===== config.mk =====
export PLATFORM = asap7
export DESIGN_NAME = pe_result_unloader
export DESIGN_NICKNAME = d
export VERILOG_FILES = /design/src/rtl/pe_result_unloader.sv
export SDC_FILE = /design/constraint.sdc
export NUM_CORES = 1
export LEC_CHECK = 0
export ABC_AREA = 1
export BUFFER_PORTS_ARGS = -buffer_cell BUFx2_ASAP7_75t_R
export CAP_MARGIN = 10
export CORE_MARGIN = 3
export CORE_UTILIZATION = 38
export CORNER = WC
export DETAILED_ROUTE_END_ITERATION = 8
export MAX_ROUTING_LAYER = M5
export REMOVE_ABC_BUFFERS = 1
export SLEW_MARGIN = 20
export SYNTH_ARGS = -nofsm -noshare
export SYNTH_HDL_FRONTEND = slang
export SYNTH_SLANG_ARGS = --single-unit

===== constraint.sdc =====
# times in ps, capacitances in fF
create_clock -name clk -period 533 [get_ports clk]
set_input_delay 26.65 -clock clk [delete_from_list [all_inputs] [get_ports clk]]
set_output_delay 26.65 -clock clk [all_outputs]
set_load 3 [all_outputs]

===== src/rtl/pe_result_unloader.sv =====
// Snapshots a flattened PE result array and streams it out one byte at a time with a valid/ready handshake.
// Optional trailing XOR checksum byte when PE_UNLOAD_CHECKSUM_EN is defined.
module pe_result_unloader #(
  parameter int M            = 2,
  parameter int N            = 2,
  parameter int OUTPUT_WIDTH = 32
) (
  input  logic                            clk,
  input  logic                            rst_n,
  input  logic [M*N*OUTPUT_WIDTH-1:0]     data_in,
  input  logic                            start,
  input  logic                            out_ready,
  output logic [7:0]                      out_byte,
  output logic                            out_valid,
  output logic                            busy,
  output logic                            done
);

  localparam int NPE   = M * N;
  localparam int BPP   = OUTPUT_WIDTH / 8;
  localparam int TOTAL = NPE * OUTPUT_WIDTH;
  localparam int PW    = (NPE > 1) ? $clog2(NPE) : 1;
  localparam int BW    = (BPP > 1) ? $clog2(BPP) : 1;

  localparam logic [PW-1:0] P_LAST = PW'(NPE - 1);
  localparam logic [BW-1:0] B_LAST = BW'(BPP - 1);
  localparam logic [PW-1:0] P_ONE  = PW'(1);
  localparam logic [BW-1:0] B_ONE  = BW'(1);

  localparam logic [1:0] S_IDLE = 2'd0;
  localparam logic [1:0] S_SEND = 2'd1;
  localparam logic [1:0] S_FIN  = 2'd2;

  logic [1:0]       state_r;
  logic [TOTAL-1:0] snap_r;
  logic [PW-1:0]    p_r;
  logic [BW-1:0]    b_r;
  logic [7:0]       out_byte_r;
  logic             out_valid_r;
  logic             busy_r;
  logic             done_r;
`ifdef PE_UNLOAD_CHECKSUM_EN
  logic [7:0]       csum_r;
  logic             chk_r;
`endif

  logic [PW-1:0]    p_nxt_s;
  logic [BW-1:0]    b_nxt_s;
  logic             last_data_s;

  function automatic logic [7:0] byte_at(input logic [TOTAL-1:0] snap,
                                         input logic [PW-1:0]    p,
                                         input logic [BW-1:0]    b);
    int idx;
    idx = int'(p) * BPP + int'(b);
    return snap[idx*8 +: 8];
  endfunction

  // Next (PE, byte) position in row-major, LSB-first order.
  always_comb begin
    p_nxt_s     = p_r;
    b_nxt_s     = b_r;
    last_data_s = (p_r == P_LAST) && (b_r == B_LAST);
    if (b_r == B_LAST) begin
      b_nxt_s = '0;
      p_nxt_s = p_r + P_ONE;
    end else begin
      b_nxt_s = b_r + B_ONE;
      p_nxt_s = p_r;
    end
  end

  // Unload sequencer; every output is a flop so it is glitch-free and held during stalls.
  always_ff @(posedge clk or negedge rst_n) begin
    if (!rst_n) begin
      state_r     <= S_IDLE;
      snap_r      <= '0;
      p_r         <= '0;
      b_r         <= '0;
      out_byte_r  <= 8'h00;
      out_valid_r <= 1'b0;
      busy_r      <= 1'b0;
      done_r      <= 1'b0;
`ifdef PE_UNLOAD_CHECKSUM_EN
      csum_r      <= 8'h00;
      chk_r       <= 1'b0;
`endif
    end else begin
      case (state_r)
        S_IDLE: begin
          done_r <= 1'b0;
          if (start) begin
            snap_r      <= data_in;
            p_r         <= '0;
            b_r         <= '0;
            out_byte_r  <= data_in[7:0];
            out_valid_r <= 1'b1;
            busy_r      <= 1'b1;
            state_r     <= S_SEND;
`ifdef PE_UNLOAD_CHECKSUM_EN
            csum_r      <= 8'h00;
            chk_r       <= 1'b0;
`endif
          end else begin
            out_byte_r  <= 8'h00;
            out_valid_r <= 1'b0;
            busy_r      <= 1'b0;
          end
        end
        S_SEND: begin
          if (out_ready) begin
`ifdef PE_UNLOAD_CHECKSUM_EN
            if (chk_r) begin
              state_r     <= S_FIN;
              out_byte_r  <= 8'h00;
              out_valid_r <= 1'b0;
              busy_r      <= 1'b0;
              done_r      <= 1'b1;
            end else if (last_data_s) begin
              // Checksum covers every data byte, including the one leaving now.
              chk_r      <= 1'b1;
              out_byte_r <= csum_r ^ out_byte_r;
            end else begin
              csum_r     <= csum_r ^ out_byte_r;
              p_r        <= p_nxt_s;
              b_r        <= b_nxt_s;
              out_byte_r <= byte_at(snap_r, p_nxt_s, b_nxt_s);
            end
`else
            if (last_data_s) begin
              state_r     <= S_FIN;
              out_byte_r  <= 8'h00;
              out_valid_r <= 1'b0;
              busy_r      <= 1'b0;
              done_r      <= 1'b1;
            end else begin
              p_r        <= p_nxt_s;
              b_r        <= b_nxt_s;
              out_byte_r <= byte_at(snap_r, p_nxt_s, b_nxt_s);
            end
`endif
          end else begin
            state_r <= S_SEND;
          end
        end
        S_FIN: begin
          done_r  <= 1'b0;
          state_r <= S_IDLE;
        end
        default: begin
          state_r     <= S_IDLE;
          out_byte_r  <= 8'h00;
          out_valid_r <= 1'b0;
          busy_r      <= 1'b0;
          done_r      <= 1'b0;
        end
      endcase
    end
  end

  assign out_byte  = out_byte_r;
  assign out_valid = out_valid_r;
  assign busy      = busy_r;
  assign done      = done_r;

endmodule


== Yosys cells after proc, flatten, opt, wreduce, memory -nomap -nowiden ==
Cells that the tools add are included.

* Bits in registers: 144
* Bits of input ports: 132
* Output and inout bits: 11
* Logic and storage cells: 54

* $add $sub $neg: 3
* Equality and inequality tests: 9
* Shift-type cells: 1
* Muxes and demuxes: 24
* Bitwise operators: 1
* Reduce and logical (&&, ||, !) cells: 9

{| class="wikitable"
|+ Operators with widths
! kind !! number
|-
| $shiftx 128x9->8 || 1
|-
| $mux 8 || 3
|-
| $pmux 8 s3 || 1
|-
| $mux 2 || 10
|-
| $pmux 2 s2 || 3
|-
| $ne 2x2->1 const B || 4
|-
| $reduce_and 2->1 || 4
|-
| $eq 2x2->1 const B || 3
|-
| $mux 1 || 6
|-
| $add 4x2->5 || 1
|-
| $add 2x1->2 const B || 2
|-
| $reduce_and 4->1 || 1
|-
| $ne 3x3->1 const B || 1
|-
| $pmux 1 s3 || 1
|-
| $reduce_and 3->1 || 1
|-
| $eq 2x1->1 const B || 1
|-
| $logic_not 2->1 || 1
|-
| $reduce_bool 2->1 || 1
|-
| $logic_and 1x1->1 || 1
|-
| $not 1->1 || 1
|}

== Depth between registers and ports, before layout ==
Gate-level depths: netlist of the first run.

* Depth in word-level cells: 7
* Gate-level depth with buffers: 10
* Depth with buffers taken out: 8

== Worst setup path after synthesis of the first run ==
Ideal clock, no wire load.

* Path kind: reg-to-reg
* Start: register p_r[0]
* End: register out_byte_r[5] (netlist: out_byte[5])
* Setup time: 37.1 ps
* Arrival: 408.0 ps
* Data required time: 495.9 ps
* Slack: 87.8 ps
* Stages on the path, launching flop included: 9
* Path buffers: 1
* Period minus slack after synthesis: 445.2 ps
* Cells stage by stage: DFFASRHQNx1 > INVx1 > NOR2x2 > NOR2x2 > BUFx12f > OAI21x1 > AOI21x1 > OAI21x1 > AOI21x1

* Cells in the longest elaborated chain, start to end: 7
* Elaborated cells on any way between the ends: 9
* Those cells by class: add/sub (2); eq/ne (1); shift (1); mux (4); reduce/logical (1)

{| class="wikitable"
|+ Ends and longest elaborated chain
! item !! RTL line !! text
|-
| start: declaration || 36 || <nowiki>logic [PW-1:0] p_r;</nowiki>
|-
| start signal: assignment || 137 || <nowiki>p_r <= p_nxt_s;</nowiki>
|-
| $add 2x1->2 || 66 || <nowiki>p_nxt_s = p_r + P_ONE;</nowiki>
|-
| $mux 2 || 64 || <nowiki>if (b_r == B_LAST) begin</nowiki>
|-
| $add 4x2->5 || 55 || <nowiki>idx = int'(p) * BPP + int'(b);</nowiki>
|-
| $shiftx 128x9->8 || 56 || <nowiki>return snap[idx*8 +: 8];</nowiki>
|-
| $mux 8 * || 130 || <nowiki>if (last_data_s) begin</nowiki>
|-
| $mux 8 * || 111 || <nowiki>if (out_ready) begin</nowiki>
|-
| $pmux 8 s3 * || 89 || <nowiki>case (state_r)</nowiki>
|-
| end signal: assignment || 96 || <nowiki>out_byte_r <= data_in[7:0];</nowiki>
|-
| end signal: assignment || 139 || <nowiki>out_byte_r <= byte_at(snap_r, p_nxt_s, b_nxt_s);</nowiki>
|-
| end: declaration || 38 || <nowiki>logic [7:0] out_byte_r;</nowiki>
|}

Every way passes the cells marked *; elsewhere a longest branch is shown, timed or not. The select of a mux whose other input is x is not followed.
A chain may end at the register's enable or synchronous reset.

== Worst setup path in the final report of the first run ==
* Start: register b_r[0]
* End: register out_byte_r[0] (netlist: out_byte[0])

* Cells in the longest elaborated chain, start to end: 7
* Elaborated cells on any way between the ends: 10
* Those cells by class: add/sub (2); eq/ne (1); shift (1); mux (5); reduce/logical (1)

{| class="wikitable"
|+ Ends and longest elaborated chain
! item !! RTL line !! text
|-
| start: declaration || 37 || <nowiki>logic [BW-1:0] b_r;</nowiki>
|-
| start signal: assignment || 138 || <nowiki>b_r <= b_nxt_s;</nowiki>
|-
| $add 2x1->2 / $eq 2x2->1 (equally long branches) || 68, 63, 64 ||
|-
| $mux 2 || 64 ||
|-
| $add 4x2->5 || 55 ||
|-
| $shiftx 128x9->8 || 56 ||
|-
| $mux 8 * || 130 ||
|-
| $mux 8 * || 111 ||
|-
| $pmux 8 s3 * || 89 ||
|}

Marks and branches as above.

==> results of run 1 <==
[synthesized netlist by cell type, types with 4 or more instances]
| master | number |
|---|---|
| OR2x2 | 5 |
| AO21x1 | 134 |
| BUFx3 | 5 |
| OR3x1 | 6 |
| AND3x1 | 6 |
| NAND3x1 | 6 |
| INVx1 | 106 |
| NOR2x1 | 172 |
| AOI21x1 | 51 |
| NOR3x1 | 4 |
| OAI21x1 | 42 |
| AND2x2 | 5 |
| OA21x2 | 14 |
| DFFASRHQNx1 | 144 |
| NAND2x1 | 103 |
| BUFx2 | 45 |
[kinds of logic (layout without fill, tap and decap cells)]
logic type,Yosys count,count (layout),share of synthesized area
buffers and inverters,160,732,0.0769
AND/OR/NAND/NOR,310,310,0.240
XOR/XNOR,3,3,0.00412
flip-flops,144,144,0.468
other,1,144,0.000375
AO/OA/AOI/OAI,245,245,0.210
[flip-flops by register name (all words and copies together) (netlist names)]
register / cells
busy: 1
out_byte: 8
state_r: 2
done: 1
p_r: 2
b_r: 2
snap_r: 128
[cells in the final DEF (no fill, tap or decap), drive strengths merged]
master / Yosys / layout
TIEHI: 1 / 144
AND2: 5 / 5
OA211: 1 / 1
CKINVDC: 0 / 1
XNOR2: 1 / 1
AO21: 134 / 134
OAI22: 3 / 3
XOR2: 2 / 2
INV: 106 / 116
NAND2: 103 / 103
OR2: 5 / 5
AND3: 6 / 6
AOI21: 51 / 51
NOR3: 4 / 4
OA21: 14 / 14
DFFASRHQN: 144 / 144
OR3: 6 / 6
NAND3: 6 / 6
OAI21: 42 / 42
BUF: 54 / 615
NOR2: 175 / 175
[stage by stage]
step                      hold WS, ps  setup WS (ps)  std cells
after floorplan                 -1.60          -1659        952
after global placement           50.9           50.7       1246
after detailed placement         50.5           47.3       1246
after CTS                       -74.6           44.8       1532
after global routing          -0.0674           23.5       1706
final                            5.30           41.2       1706
[final cells by class]
cell class,instances,area share
clock inverters,11,0.00705
clock buffers,19,0.0218
inverters,106,0.0270
multi-input cells,558,0.309
repair buffers,596,0.258
well taps,128,0.0218
tie cells,144,0.0367
flip-flops and latches,144,0.318
[critical path: stages, from the launching register on]
cell         delay (ps)
DFFASRHQNx1         106
BUFx5                73
INVx1                56
NAND2x1              31
OAI21x1              22
NAND2x1              67
OAI21x1              37
NOR2x1               24
OAI21x1              17
AOI21x1              21
[how the worst max path moves through the flow]
stage	end	start
floorplan	p_r[1]	state_r[0]
global placement	out_byte[3]	b_r[0]
detailed placement	out_byte[7]	b_r[0]
CTS	out_byte[7]	b_r[0]
global route	out_byte[7]	b_r[0]
finish	out_byte[0]	b_r[0]
[routing by layer]
metal / up-vias / routed length (µm) / share of wire / GRT usage
M1: 3972 / - / - / -
M2: 5379 / 1270 / 0.39 / 0.155
M3: 494 / 1490 / 0.46 / 0.121
M4: 83 / 322 / 0.10 / 0.0303
M5: 0 / 137 / 0.043 / 0.0239
M6: 0 / 0 / 0 / -
M7: - / 0 / 0 / -
[power by group through the flow]
| stage | logic (mW) | clock network [mW] | registers [mW] |
|---|---|---|---|
| after floorplan | 0.520 | 0 | 0.443 |
| after global placement | 0.593 | 0 | 0.423 |
| after detailed placement | 0.596 | 0 | 0.423 |
| after CTS | 0.664 | 0.232 | 0.419 |
| after global routing | 0.743 | 0.240 | 0.425 |
| final | 0.702 | 0.229 | 0.419 |
==> flow_metrics.py, run 1 <==
metrics = {
    "yosys": {
        "yosysTopAreaCellShare": 0.468,
        "syn_inst": 863,
        "yosysSeqAreaShare": 0.468,
        "synth.area.top_cells": "DFFASRHQNx1 47%, NOR2x1 13%, AO21x1 10%",
        "yosys_warnings": 1,
        "ys_ff_latch": 144,
        "ys_types": 24,
        "synth_area_um2": 117,
        "synth_top_area_cell": "DFFASRHQNx1",
        "synth_top_flop_cell": "DFFASRHQNx1",
        "async_flop_share": 1.00,
        "synth.avg_cell_area_um2": 0.135,
    },
    "power": {
        "power_density_nw_per_um2": 7870,
        "p_total_mw": 1.35,
        "switchingPower_mw": 0.550,
        "p_comb_frac": 0.520,
        "swShare": 0.407,
        "seqPwrFrac": 0.310,
        "p_int_mw": 0.798,
        "p_clk_frac": 0.169,
        "leakage_nw": 1640,
        "peakVddDrop_v": 0.00301,
    },
    "finish": {
        "multi_input_area_um2": 53.1,
        "n_antenna_cell": 0,
        "postLayoutCoreUtil": 0.567,
        "final_area_um2": 172,
        "nFillCells": 1673,
        "area_delta_synth_final_pct": 47.0,
        "drive_gt1_frac": 0.416,
        "nets": 1699,
        "regArea_um2": 54.6,
    },
    "critical_path": {
        "cp.arrival_ps": 585,
        "start_kind": "register",
        "end_kind": "register",
        "rrSetupSlack_ps": 41,
        "worst-setup-path-type": "register to register",
        "crit-reg2reg-capture": "out_byte[0]",
        "r2r_start": "b_r[0]",
        "cp.required_ps": 626,
        "worstPathMaxFanout": 20,
        "r2r_cells": 9,
    },
    "timing": {
        "relSlewSlack": 0.337,
        "finalCritPeriodShare": 0.923,
        "tightest_slew_ps": 212,
        "finalCriticalPeriod_ps": 492,
        "finalSetupViolCount": 0,
        "fin_skew_ps": 8.22,
        "finalSetupTns_ps": 0,
        "fmax_mhz": 2030,
        "finalHoldViolations": 0,
        "final_max_slew_viol_count": 0,
        "grt_setup_unrepaired": "false",
    },
    "floorplanning": {
        "core_area_um2": 302,
        "die_w_um": 23.5,
        "start_util": 0.386,
        "rows": 64,
        "ioPinCount": 143,
        "die-area_um2": 553,
        "die_h_um": 23.5,
    },
    "clocking": {
        "cts.path.max_buffers": 2,
        "cts_tree": "built",
        "cts_max_level": 4,
        "cts.sinks": 144,
        "clk_latency_ps": 128,
        "post-cts-setup-buffer-count": 0,
        "root_buffer": "BUFx4",
        "cts_hold_buffers": 256,
        "cts.clk_slew.worst_paths_ps": 23,
        "cts-buffers-inserted": 17,
    },
    "route": {
        "wirelength_um": 3220,
        "drt_pre_antenna_iters": 4,
        "wl_per_cell_um": 1.89,
        "drc": 0,
        "viasPerCell": 5.82,
        "drtIter0Drc": 257,
        "vias": 9928,
        "ant_nets": 0,
    },
    "placement": {
        "dpl_cell_area_um2": 135,
        "hpwl_um": 2250,
        "port_buffers": 142,
        "place.gp.congestion": 0.612,
    },
    "global_route": {
        "grt_pass1_vias": 8546,
        "grt_max_degree": 77,
        "grt_pass1_wl_um": 4720,
        "gr-total-overflow": 0,
        "grtUsageTotal": 0.0874,
    },
    "run_status": {
        "status": "completed",
    },
    "worst_hold_path": {
        "hold_class": "input port to asynchronous set/reset pin",
    },
    "flow_run": {
        "maxCapViolCount": 0,
    },
}
(Power assumes the default switching activity.)
==> run 2: changes to the inputs <==
- ABC_AREA: 1 -> default
==> run 2 against run 1 <==
  * Clock-buffer cell count increased by 3
  * Clock power increased by 4%
  * Critical path type unchanged
  * Largest cell class unchanged
  * Utilization increased by 0.97 points
  * Global-route usage increased by 0.29 points
  * Combinational power increased by 22%
  * Sequential cell count unchanged
  * Register-to-register slack improved by 6 ps
  * Critical path depth decreased by 3
==> flow_metrics.py, run 2 <==
metrics = {
    "run_status": {
        "status": "completed",
    },
    "clocking": {
        "cts_max_level": 4,
        "cts_hold_buffers": 225,
        "ctsResizeCount": 0,
        "clk_latency_ps": 127,
        "cts.path.max_buffers": 2,
        "cts_tree": "built",
        "cts.clk_slew.worst_paths_ps": 23,
        "cts-buffers-inserted": 17,
        "root_buffer": "BUFx4",
        "cts.sinks": 144,
        "post-cts-setup-buffer-count": 0,
    },
    "yosys": {
        "syn_inst": 712,
        "synthTopCellsByCount": "144 x AO21x1, 144 x DFFASRHQNx1, 131 x NOR2x1",
        "synth.area.top_cells": "DFFASRHQNx1 51%, AO21x1 12%, NOR2x1 11%",
        "synth.avg_cell_area_um2": 0.150,
        "yosysTopAreaCellShare": 0.510,
        "synth_top_area_cell": "DFFASRHQNx1",
        "yosysSeqAreaShare": 0.510,
        "async_flop_share": 1.00,
        "synth_top_flop_cell": "DFFASRHQNx1",
        "ys_ff_latch": 144,
        "yosys_warnings": 1,
        "synth_area_um2": 107,
        "ys_types": 36,
    },
    "critical_path": {
        "rrSetupSlack_ps": 48,
        "r2r_cells": 6,
        "slowest_delay_ps": 148,
        "cp.required_ps": 626,
        "cp_cell_sequence": "BUFx2 > INVx1 > OA21x2 > AO221x1 > AOI21x1 > OA31x2",
        "worstPathMaxFanout": 15,
        "start_kind": "register",
        "end_kind": "register",
        "worst-setup-path-type": "register to register",
        "slowest_stage": "DFFASRHQNx1",
        "cp.arrival_ps": 579,
    },
    "finish": {
        "max_flop_register": "snap_r",
        "final_common_cell": "BUFx2",
        "final_cell_mix": "548 x BUFx2, 144 x AO21x1, 144 x DFFASRHQNx1, 144 x TIEHIx1, 131 x NOR2x1",
        "nets": 1511,
        "n_antenna_cell": 0,
        "area_delta_synth_final_pct": 48.7,
        "largest_register_ffs": 128,
        "postLayoutCoreUtil": 0.577,
        "drive_gt1_frac": 0.485,
    },
    "timing": {
        "finalSetupTns_ps": 0,
        "grt_setup_unrepaired": "false",
        "final_max_slew_viol_count": 0,
        "tightest_slew_ps": 184,
        "finalHoldViolations": 0,
        "fmax_mhz": 2060,
        "relSlewSlack": 0.426,
        "fin_skew_ps": 8.53,
        "finalSetupViolCount": 0,
        "finalCriticalPeriod_ps": 485,
        "finalCritPeriodShare": 0.911,
    },
    "global_route": {
        "grt_max_degree": 81,
        "grtUsageTotal": 0.0903,
        "grt_pass1_wl_um": 4500,
        "gr-total-overflow": 0,
        "grt_pass1_vias": 8040,
    },
    "placement": {
        "place.gp.congestion": 0.601,
        "hpwl_um": 2140,
        "port_buffers": 142,
    },
    "route": {
        "wl_m3_um": 1510,
        "wl_m2_um": 1150,
        "wl_per_cell_um": 2.08,
        "drtIter0Drc": 263,
        "wirelength_um": 3150,
        "ant_nets": 0,
        "wl_m4_um": 340,
        "viasPerCell": 6.20,
        "drt_pre_antenna_iters": 4,
        "vias": 9393,
        "drc": 0,
    },
    "floorplanning": {
        "die_w_um": 22.8,
        "die-area_um2": 519,
        "core_area_um2": 276,
        "ioPinCount": 143,
        "die_h_um": 22.8,
        "rows": 61,
        "start_util": 0.388,
    },
    "power": {
        "peakVddDrop_v": 0.00308,
        "p_total_mw": 1.66,
        "leakage_nw": 1490,
        "power_density_nw_per_um2": 10400,
    },
    "worst_hold_path": {
        "hold_class": "input port to asynchronous set/reset pin",
    },
    "flow_run": {
        "maxCapViolCount": 0,
    },
}
## run 2: changes by cell type after synthesis, sizes merged, moves of 10 or more
cell | previous run | this run
INV | 106 | 40
AND3 | 6 | 21
AND2 | 5 | 19
NOR2 | 175 | 131
AO22 | 0 | 14
OR3 | 6 | 16
NAND2 | 103 | 22
OA211 | 1 | 18
AO21 | 134 | 145
AOI21 | 51 | 5
OAI21 | 42 | 5
## run 2: kinds of logic (layout without fill, tap and decap cells)
| logic type | after synthesis | after routing | synth area share |
|---|---|---|---|
| compound gates | 244 | 244 | 0.240 |
| simple gates | 227 | 227 | 0.188 |
| flops | 144 | 144 | 0.510 |
| buf+inv | 94 | 631 | 0.0576 |
| xor+xnor | 2 | 2 | 0.00313 |
| other cells | 1 | 144 | 0.000409 |
## run 2: report_power, final
| part | internal, mW | leakage [nW] | switching (mW) |
|---|---|---|---|
| Combinational | 0.494 | 1050 | 0.364 |
| Clock | 0.132 | 98.8 | 0.107 |
| Sequential | 0.449 | 347 | 0.108 |
## run 2: worst paths after layout
kind                             start          end
max in group asynchronous        rst_n   snap_r[15]
hold reg to reg              snap_r[5]    snap_r[5]
setup / recovery                p_r[0]  out_byte[4]
hold / removal                   rst_n   snap_r[94]
setup reg to reg                p_r[0]  out_byte[4]
min in group clk           data_in[95]   snap_r[95]
## run 2: through the flow
| step | cells | cell area [µm²] | setup WS (ps) | hold WS [ps] |
|---|---|---|---|---|
| 2_1_floorplan | 801 | 109 | -1408 | -1.60 |
| 3_3_place_gp | 1083 | 125 | 59.7 | 61.5 |
| 3_5_place_dp | 1083 | 125 | 55.2 | 63.1 |
| 4_1_cts | 1340 | 146 | 49.1 | -72.8 |
| 5_1_grt | 1514 | 159 | 30.0 | -0.0877 |
| 6_report | 1514 | 159 | 47.6 | 2.97 |
## run 2: area by class of cell
cell class                      count  area, µm²
Fill cell                        1496        117
Sequential cell                   144       54.6
Multi-Input combinational cell    473       46.2
Timing Repair Buffer              559       41.6
Tie cell                          144       6.30
Clock buffer                       22       4.10
Tap cell                          122       3.56
Inverter                           40       1.78
Clock inverter                     10      0.933
## run 2: worst max-delay path, delay by kind of cell (launching register included)
family	cells	cell delay, ps
flip-flops	1	148
AO/OA/AOI/OAI	4	173
buffers and inverters	2	128
## run 2: routing by layer
layer,track usage,share of wire,up-vias
M6,-,0,0
M1,-,-,3634
M2,0.151,0.36,5124
M4,0.0302,0.11,88
M7,-,0,-
M5,0.0291,0.051,0
M3,0.131,0.48,547
==> run 3: changes to the inputs <==
- CORE_UTILIZATION: 38 -> 57
- PLACE_DENSITY: default -> 0.8
==> run 3 against run 2 <==
  * Final cell count is 2.0% lower
  * Hold slack better by 0.54 ps
  * Largest power group unchanged
  * Critical path depth stayed put
  * Sequential power hardly changed
  * Final area is 0.88% lower
  * Clock-buffer cell count is 2 lower
  * Global-route usage is 2.3 points higher
  * Clock skew is 0.28 ps lower
  * First-iteration DRC count is 13% higher
  * Utilization is 30 points higher
  * Via count is 5.3% higher
  * Largest cell class unchanged
==> flow_metrics.py, run 3 (synthesis gave the netlist of run 2 again) <==
metrics = {
    "floorplanning": {
        "die_w_um": 19.7,
        "core_area_um2": 181,
        "ioPinCount": 143,
        "start_util": 0.592,
        "rows": 49,
        "die_h_um": 19.7,
        "die-area_um2": 388,
    },
    "timing": {
        "whs_ps": 3.51,
        "relSlewSlack": 0.322,
        "worst_slack_ps": 36.4,
        "fmax_mhz": 2010,
        "grt_setup_unrepaired": "false",
        "finalSetupViolCount": 0,
        "finalCritPeriodShare": 0.932,
        "tightest_slew_ps": 217,
        "fin_skew_ps": 8.25,
        "final_max_slew_viol_count": 0,
        "finalCriticalPeriod_ps": 497,
        "finalHoldViolations": 0,
    },
    "finish": {
        "area_delta_synth_final_pct": 47.4,
        "instances_no_fill": 1484,
        "multi_input_area_um2": 46.2,
        "regArea_um2": 54.6,
        "final_cell_mix": "543 x BUFx2, 144 x AO21x1, 144 x DFFASRHQNx1, 144 x TIEHIx1, 131 x NOR2x1",
        "nFillCells": 668,
        "n_antenna_cell": 0,
        "drive_gt1_frac": 0.483,
        "nets": 1506,
        "final_common_cell": "BUFx2",
        "largest_register_ffs": 128,
        "max_flop_register": "snap_r",
    },
    "critical_path": {
        "cp.required_ps": 625,
        "cp.arrival_ps": 588,
        "slowest_stage": "DFFASRHQNx1",
        "slowest_delay_ps": 134,
        "path_delay_family": "compound AO/OA/AOI/OAI gates",
        "cp_cell_sequence": "BUFx6f > OR3x1 > XNOR2x1 > AO221x1 > AOI21x1 > OA31x2",
        "start_kind": "register",
        "worstPathMaxFanout": 15,
        "worst-setup-path-type": "register to register",
        "end_kind": "register",
        "crit_buf_inv": 1,
    },
    "power": {
        "leakage_nw": 1480,
        "p_total_mw": 1.67,
        "peakVddDrop_v": 0.00397,
        "power_density_nw_per_um2": 10600,
    },
    "global_route": {
        "grt_max_degree": 84,
        "gr-total-overflow": 0,
        "grt_pass1_vias": 8175,
        "grt_pass1_wl_um": 4300,
        "grtUsageTotal": 0.113,
    },
    "placement": {
        "port_buffers": 142,
        "place.gp.congestion": 0.577,
        "hpwl_um": 1910,
        "dpl.cell_count": 1057,
        "post-place-ws_ps": 52.7,
    },
    "route": {
        "wl_m2_um": 973,
        "drc": 0,
        "wl_per_cell_um": 2.20,
        "wl_m4_um": 381,
        "ant_nets": 0,
        "wl_m3_um": 1690,
        "wirelength_um": 3260,
        "drtIter0Drc": 297,
        "drt_pre_antenna_iters": 4,
        "viasPerCell": 6.67,
        "vias": 9895,
    },
    "clocking": {
        "cts.path.max_buffers": 2,
        "cts-buffers-inserted": 17,
        "cts.clk_slew.worst_paths_ps": 26,
        "cts_max_level": 4,
        "post-cts-setup-buffer-count": 0,
        "root_buffer": "BUFx4",
        "clk_latency_ps": 126,
        "cts_tree": "built",
        "cts.sinks": 144,
    },
    "worst_hold_path": {
        "hold_class": "input port to asynchronous set/reset pin",
    },
    "run_status": {
        "status": "completed",
    },
    "flow_run": {
        "maxCapViolCount": 0,
    },
}
==> run 3: changes by cell type in the layout (fill, tap and decap cells not counted), moves of 2 or more <==
| cell | previous run | this run |
|---|---|---|
| BUFx2 | 548 | 543 |
| BUFx5 | 6 | 1 |
| INVx3 | 2 | 5 |
| INVx4 | 4 | 1 |
| INVx5 | 2 | 5 |
| BUFx3 | 1 | 3 |
| INVx6 | 2 | 0 |
==> run 3: worst reg2reg max path, stage delays in order (launching register included) <==
cell and delay, ps:
DFFASRHQNx1 134, BUFx6f 58, OR3x1 61, XNOR2x1 64, AO221x1 72, AOI21x1 32, OA31x2 44
==> run 3: layout make-up <==
| class | count | share of cell area |
|---|---|---|
| Timing Repair Buffer | 554 | 0.260 |
| Tie cell | 144 | 0.0399 |
| Tap cell | 98 | 0.0181 |
| Clock buffer | 20 | 0.0252 |
| Multi-Input combinational cell | 473 | 0.293 |
| Inverter | 40 | 0.0113 |
| Clock inverter | 11 | 0.00610 |
| Sequential cell | 144 | 0.346 |
==> run 3: final timing paths <==
check                           slack (ps)        from  cells past startpoint     endpoint
worst max register to register          36      p_r[0]                      6  out_byte[4]
min in group clk                         4  data_in[0]                      4  out_byte[0]
worst max-delay path                    36      p_r[0]                      6  out_byte[4]
max in group asynchronous              441       rst_n                      5   snap_r[29]
worst min register to register          83   snap_r[4]                      1    snap_r[4]
worst min-delay path                     4       rst_n                      5  snap_r[112]
==> run 3: metrics by stage <==
| step | util | TNS, ps | area [µm²] |
|---|---|---|---|
| 4_1_cts | 0.801 | 0 | 145 |
| 2_1_floorplan | - | -175198 | 109 |
| 6_report | 0.873 | 0 | 158 |
| 3_5_place_dp | 0.685 | 0 | 124 |
| 3_3_place_gp | 0.685 | 0 | 124 |
| 5_1_grt | 0.873 | 0 | 158 |
==> run 3: per-layer routing <==
layer	vias up	share of wire	GRT usage
M1	3623	-	-
M2	5339	0.30	0.171
M3	808	0.52	0.168
M4	125	0.12	0.0370
M5	0	0.067	0.0512
M6	0	0	-
M7	-	0	-
==> run 3: what timing repair did <==
action | 4_1_cts | 5_1_grt
endpoints found under the setup margin | 0 | 5
endpoints found under the hold margin | 223 | 150
gates resized for setup | 0 | 1
hold buffers | 219 | 177
==> run 3: where the power goes <==
| part | switching, mW | internal [mW] |
|---|---|---|
| clock network | 0.103 | 0.130 |
| logic | 0.384 | 0.494 |
| registers | 0.108 | 0.450 |
